File: config.mk
export PLATFORM = ihp-sg13g2
export DESIGN_NAME = ex_mdu_flat
export DESIGN_NICKNAME = d
export VERILOG_FILES = /design/src/rtl/ex_mdu_pkg.sv /design/src/rtl/ex_mdu_if.sv /design/src/rtl/ex_mdu_iter.sv /design/src/rtl/ex_mdu.sv /design/src/flat_wrapper.sv
export SDC_FILE = /design/constraint.sdc
export NUM_CORES = 1
export LEC_CHECK = 0
export BUFFER_PORTS_ARGS = -buffer_cell sg13g2_buf_2
export CORE_MARGIN = 20
export CORE_UTILIZATION = 40
export DETAILED_ROUTE_END_ITERATION = 8
export PLACE_DENSITY = 0.58
export SYNTH_ARGS = -nofsm -noshare
export SYNTH_HDL_FRONTEND = slang
export SYNTH_SLANG_ARGS = --single-unit
File: constraint.sdc
create_clock -name clk -period 3.67 [get_ports clk]
set_input_delay 0.9175 -clock clk [delete_from_list [all_inputs] [get_ports clk]]
set_output_delay 0.9175 -clock clk [all_outputs]
set_load 0.01 [all_outputs]
File: src/rtl/ex_mdu_pkg.sv
// ex_mdu_pkg: shared op encoding, FSM states and sizing for the RV32M multiply/divide unit
package ex_mdu_pkg;
  localparam int MDU_DW = 32;
  localparam int MDU_CNT_W = $clog2(MDU_DW + 1);
  typedef enum logic [2:0] {MUL, MULH, MULHSU, MULHU, DIV, DIVU, REM, REMU} mduop_t;
  typedef enum logic [1:0] {IDLE, CALC, DONE} mdu_state_t;
endpackage

File: src/rtl/ex_mdu_if.sv
// ex_mdu_if: EX-stage request (start/mduop/opr_a/opr_b/flush) and response (stall/done/result) bundle
interface ex_mdu_if #(parameter int DATA_WIDTH = ex_mdu_pkg::MDU_DW);
  import ex_mdu_pkg::*;
  logic start;
  mduop_t mduop;
  logic [DATA_WIDTH-1:0] opr_a;
  logic [DATA_WIDTH-1:0] opr_b;
  logic flush;
  logic stall;
  logic done;
  logic [DATA_WIDTH-1:0] result;
  modport master (output start, mduop, opr_a, opr_b, flush, input stall, done, result);
  modport slave (input start, mduop, opr_a, opr_b, flush, output stall, done, result);
endinterface

File: src/rtl/ex_mdu_iter.sv
// ex_mdu_iter: one shift-add (multiply) or restoring shift-subtract (divide) step on the 2W accumulator
module ex_mdu_iter #(parameter int DATA_WIDTH = 32) (
  input  logic                    is_div,
  input  logic [2*DATA_WIDTH-1:0] acc,
  input  logic [DATA_WIDTH-1:0]   b,
  output logic [2*DATA_WIDTH-1:0] acc_nxt
);
  localparam int W = DATA_WIDTH;
  logic [W:0] sum, r, diff;
  always_comb begin
    sum = {1'b0, acc[2*W-1:W]} + (acc[0] ? {1'b0, b} : '0);
    r = acc[2*W-1:W-1];
    diff = r - {1'b0, b};
    acc_nxt = is_div ? {diff[W] ? r[W-1:0] : diff[W-1:0], acc[W-2:0], ~diff[W]}
                     : {sum, acc[W-1:1]};
  end
endmodule

File: src/rtl/ex_mdu.sv
// ex_mdu: iterative RV32M mul/div unit with stall/done handshake; EX_MDU_FAST_MUL_EN selects single-cycle multiply
module ex_mdu #(parameter int DATA_WIDTH = ex_mdu_pkg::MDU_DW) (
  input logic clk,
  input logic rst,
  ex_mdu_if.slave bus
);
  import ex_mdu_pkg::*;
  localparam int W = DATA_WIDTH;
  localparam int CW = $clog2(W + 1);
  mdu_state_t state, nxt;
  mduop_t op_q, fin_op;
  logic [CW-1:0] cnt;
  logic [W-1:0] b_q, mag_a, mag_b, quo, rem, res_d, result;
  logic [2*W-1:0] acc, acc_nxt, ld_acc, fin_acc, prod;
  logic neg_hi, neg_r, ld_nh, ld_nr, sa, sb, go_done, fin_nh, fin_nr, accept;
`ifdef EX_MDU_FAST_MUL_EN
  logic signed [2*W-1:0] fa, fb;
`endif
  ex_mdu_iter #(.DATA_WIDTH(W)) u_iter (.is_div(op_q[2]), .acc(acc), .b(b_q), .acc_nxt(acc_nxt));
  always_comb begin
    sa = !(bus.mduop inside {MULHU, DIVU, REMU}) && bus.opr_a[W-1];
    sb = (bus.mduop inside {MUL, MULH, DIV, REM}) && bus.opr_b[W-1];
    mag_a = sa ? -bus.opr_a : bus.opr_a;
    mag_b = sb ? -bus.opr_b : bus.opr_b;
    ld_acc = {{W{1'b0}}, mag_a};
    ld_nh = sa ^ sb;
    ld_nr = sa;
    go_done = 1'b0;
`ifdef EX_MDU_FAST_MUL_EN
    fa = $signed({sa, bus.opr_a});
    fb = $signed({sb, bus.opr_b});
`endif
    if (bus.mduop[2] && bus.opr_b == '0) begin
      ld_acc = {bus.opr_a, {W{1'b1}}};
      ld_nh = 1'b0;
      ld_nr = 1'b0;
      go_done = 1'b1;
    end else if ((bus.mduop inside {DIV, REM}) && bus.opr_a == {1'b1, {(W-1){1'b0}}} && &bus.opr_b) begin
      ld_acc = {{W{1'b0}}, bus.opr_a};
      ld_nh = 1'b0;
      ld_nr = 1'b0;
      go_done = 1'b1;
    end
`ifdef EX_MDU_FAST_MUL_EN
    else if (!bus.mduop[2]) begin
      ld_acc = fa * fb;
      ld_nh = 1'b0;
      ld_nr = 1'b0;
      go_done = 1'b1;
    end
`endif
  end
  always_comb begin
    fin_op = state == IDLE ? bus.mduop : op_q;
    fin_acc = state == CALC ? acc_nxt : ld_acc;
    fin_nh = state == CALC ? neg_hi : ld_nh;
    fin_nr = state == CALC ? neg_r : ld_nr;
    prod = fin_nh ? -fin_acc : fin_acc;
    quo = fin_nh ? -fin_acc[W-1:0] : fin_acc[W-1:0];
    rem = fin_nr ? -fin_acc[2*W-1:W] : fin_acc[2*W-1:W];
    res_d = !fin_op[2] ? (fin_op == MUL ? prod[W-1:0] : prod[2*W-1:W]) : (fin_op[1] ? rem : quo);
    accept = state == IDLE && bus.start && !bus.flush;
    nxt = bus.flush ? IDLE
        : state == IDLE ? (bus.start ? (go_done ? DONE : CALC) : IDLE)
        : state == CALC ? (cnt == CW'(1) ? DONE : CALC)
        : IDLE;
  end
  always_ff @(posedge clk) begin
    if (rst) begin
      state <= IDLE;
      op_q <= MUL;
      cnt <= '0;
      b_q <= '0;
      acc <= '0;
      neg_hi <= 1'b0;
      neg_r <= 1'b0;
      result <= '0;
    end else begin
      state <= nxt;
      if (accept) begin
        op_q <= bus.mduop;
        b_q <= mag_b;
        acc <= ld_acc;
        neg_hi <= ld_nh;
        neg_r <= ld_nr;
        cnt <= CW'(W);
      end else if (state == CALC) begin
        acc <= acc_nxt;
        cnt <= cnt - 1'b1;
      end
      if (nxt == DONE) result <= res_d;
    end
  end
  assign bus.stall = (state == IDLE && bus.start) || state == CALC;
  assign bus.done = state == DONE;
  assign bus.result = result;
endmodule

File: src/flat_wrapper.sv
// flat-port wrapper written by rule: the top's interface ports become plain ports
module ex_mdu_flat import ex_mdu_pkg::*;
#(parameter int DATA_WIDTH = ex_mdu_pkg::MDU_DW)
  (clk, rst, bus_start, bus_mduop, bus_opr_a, bus_opr_b, bus_flush, bus_stall, bus_done, bus_result);
  ex_mdu_if #(.DATA_WIDTH(DATA_WIDTH)) bus_i ();
  input logic clk;
  input logic rst;
  input wire logic [$bits(bus_i.start)-1:0] bus_start;
  input wire logic [$bits(bus_i.mduop)-1:0] bus_mduop;
  input wire logic [$bits(bus_i.opr_a)-1:0] bus_opr_a;
  input wire logic [$bits(bus_i.opr_b)-1:0] bus_opr_b;
  input wire logic [$bits(bus_i.flush)-1:0] bus_flush;
  output wire logic [$bits(bus_i.stall)-1:0] bus_stall;
  output wire logic [$bits(bus_i.done)-1:0] bus_done;
  output wire logic [$bits(bus_i.result)-1:0] bus_result;
  assign bus_i.start = bus_start;
  assign bus_i.mduop = bus_mduop;
  assign bus_i.opr_a = bus_opr_a;
  assign bus_i.opr_b = bus_opr_b;
  assign bus_i.flush = bus_flush;
  assign bus_stall = bus_i.stall;
  assign bus_done = bus_i.done;
  assign bus_result = bus_i.result;
  ex_mdu #(.DATA_WIDTH(DATA_WIDTH)) u_core (.clk(clk), .rst(rst), .bus(bus_i));
endmodule
==> flow_metrics.tcl <==
set metrics [dict create \
    maxSlewHeadroom_pct 78.6 \
    critPathSlowestCell "a221oi_1" \
    violations "fanout limit, setup timing" \
    ys_seq_area_share_pct 20.8 \
    criticalPathCategory "flop to flop" \
    vias_per_cell 6.53 \
    taps 0 \
    core_area_um2 81600 \
    root_buffer "buf_16" \
    synth_area_um2 33200 \
    rsz0062_at_grt "yes" \
    place_congestion 0.543 \
    fmax_ghz 0.272 \
    layout_common_cells "570 x buf_1, 308 x nor2_1, 285 x nand2_1, 283 x o21ai_1, 190 x a21oi_1" \
    n_antenna_cell 0 \
    ioPinCount 105 \
    final_common_cell "buf_1" \
    status "finished with violations" \
    drt_iter0_drc 1765 \
    synth-seq-cells 141 \
    die_x_um 328 \
    track_usage_pct 12.5 \
    clock_latency_ps 320 \
    min-delay-path-class "flop to flop" \
    tritoncts "done" \
    tightest_slew_ps 536 \
    cts_buffers 49 \
    hpwl_mm 88.5 \
    fin_area_um2 39800 \
    cp_max_fo 7 \
    critPathRequiredTime_ps 3870 \
    yosysTopAreaCellShare_pct 20.8 \
    drive_above_1_share_pct 8.71 \
    power_density_nw_per_um2 153 \
    synth_cell_types 37 \
    cap_violations 0 \
    power_leakage_nw 2770 \
    finalSetupViolCount 1 \
    worst_setup_path_start_kind "flop" \
    grt_pass1_wl_mm 156 \
    grt_max_degree 17 \
    die_area_um2 108000 \
    remaining_drc_errors 0 \
    fin_cells 3479 \
    dpl.cell_count 3385 \
    die_h_um 328 \
    fin_crit_ps 3680 \
    synthToLayoutAreaGrowth_pct 19.8 \
    grt_pass1_vias 21800 \
    drv_fanout 1 \
    routedWlPerCell_um 30.2 \
    finalMaxSlewViolations 0 \
    num_vias 22700 \
    start_util_pct 40.7 \
    synth.area.top_cells "dfrbpq_1 21%, o21ai_1 7.7%, xnor2_1 7.5%" \
    period_share_pct 100 \
    detail-route-antenna-nets 0 \
    max_stage_delay_ps 270 \
    fin_nets 3539 \
    crit_chain "nand2b_1 > o21ai_1 > a21oi_1 > o21ai_1 > buf_1 > nand2_1 > a221oi_1 > buf_2 > buf_2 > a221oi_1 > nor4_2 > nand3_1 > nor4_2 > nand4_1 > buf_2 > nor3_2 > buf_8 > buf_1 > nand3_1 > nand2_1 > xor2_1 > a221oi_1 > a21o_1" \
    finalWorstSetupSlack_ps -9.95 \
    synthCells 2881 \
    dpl_cell_area_um2 37100 \
    yosys_warnings 1 \
    grt_antenna_before_repair 0 \
    dr.pass1.iters 5 \
    cts_buffer_depth 3 \
    htree_levels 5 \
    port_buffers 104 \
    avgSynthCellArea_um2 11.5 \
    routed_wl_mm 105 \
    synth_area_leader_cell "dfrbpq_1" \
    finClkSkew_ps 30.4 \
    cts.sinks 141 \
    hold_buffers 0 \
    rows 75 \
    vdd_drop_max_mv 8.44 \
    path_clk_slew_ps 20 \
    final-hold-violation-count 0 \
    grt-ovfl-total 0 \
    synth_ff_type "dfrbpq_1" \
    cp-end-kind "flop" \
    crit_arrival_ps 3880 \
]
==> kinds of logic (layout without fill, tap and decap cells) <==
kind of cell	count (synthesis)	in the layout	synth area share [%]
AOI/OAI and AO/OA	703	703	21.8
xor gates and xnor gates	243	243	10.6
and+or+nand+nor	1267	1267	33.6
buffers and inverters	498	956	11.7
DFF	141	141	20.8
muxes	28	28	1.53
other	1	141	0.0218
==> stage by stage <==
step           hold slack (ps)  TNS [ps]  total power, W  utilization [%]  setup WS, ps
3_3_place_gp               280     -6980         0.00333             45.5          -298
2_1_floorplan              279         0         0.00299                -          36.4
4_1_cts                    291         0         0.00605             48.4          1.43
6_report                   287     -9.95         0.00608             48.8         -9.95
5_1_grt                    303      -504         0.00629             48.8          -113
3_5_place_dp               285     -8150         0.00335             45.5          -329
==> critical path: cells and delay by family (launching register included) <==
kind	cells	cell delay, ps
DFF	1	200
AOI/OAI and AO/OA	7	1270
buffers and inverters	6	700
and+or+nand+nor	9	1350
xor gates and xnor gates	1	90
==> Yosys cell counts (2+ instances only) <==
cell        n
xnor2_1   171
or4_1      18
buf_4      21
nor4_2      9
buf_8      10
a21o_1     50
nand3_1   112
nand2b_1   80
and4_1     13
xor2_1     72
or2_1      36
nand2_2     2
mux2_1     28
a21oi_1   190
nand2_1   287
dfrbpq_1  141
nand3b_1   21
nor2b_1    49
nor2_1    308
nor3_1    124
buf_1     292
o21ai_1   283
a22oi_1    81
and2_1     57
nand4_1    54
and3_1     26
nor4_1     40
buf_2      74
a221oi_1   98
or3_1      27
inv_1     101
==> routing by layer <==
layer   vias to the layer above  GRT usage, %  wire [um]
Metal5                        -        0.0826        402
Metal3                     1128          20.6      47800
Metal2                    10500          29.3      48200
Metal1                    11000             -          -
Metal4                       32          1.01       8720
==> state kept, by name, indices dropped and copies added, names as in the netlist <==
signal,flops
u_core.acc,64
u_core.neg_hi,1
u_core.cnt,6
u_core.op_q,3
u_core.bus.result,32
u_core.state,2
u_core.neg_r,1
u_core.b_q,32
==> cell type report <==
cell class	instances	area, um^2
tie	141	1020
clock buffer	49	2220
fill	5178	41800
multi-input combinational	2241	22500
clock inverter	13	70.8
timing repair buffer	793	6530
inverter	101	552
sequential	141	6910
==> report_power, final <==
part	total (W)	internal, W	switching (W)
registers	0.00221	0.00216	0.0000439
logic	0.00118	0.000451	0.000726
clock network	0.00270	0.00194	0.000750
total	0.00608	0.00456	0.00152
==> timing repair <==
item | in CTS | in global routing
resized for setup | 0 | 21
endpoints found under the setup margin | 6 | 31
pin swaps | 3 | 41
setup buffers | 5 | 27
==> path summary, 6_finish.rpt <==
| kind | start | end | slack [ps] | cells past startpoint |
|---|---|---|---|---|
| max reg2reg | u_core.acc[37] | u_core.bus.result[27] | -10 | 23 |
| min reg2reg | u_core.bus.result[19] | u_core.bus.result[19] | 290 | 2 |
| min | u_core.bus.result[19] | u_core.bus.result[19] | 290 | 2 |
| max | u_core.acc[37] | u_core.bus.result[27] | -10 | 23 |
Power figures use the tool's default switching activity.
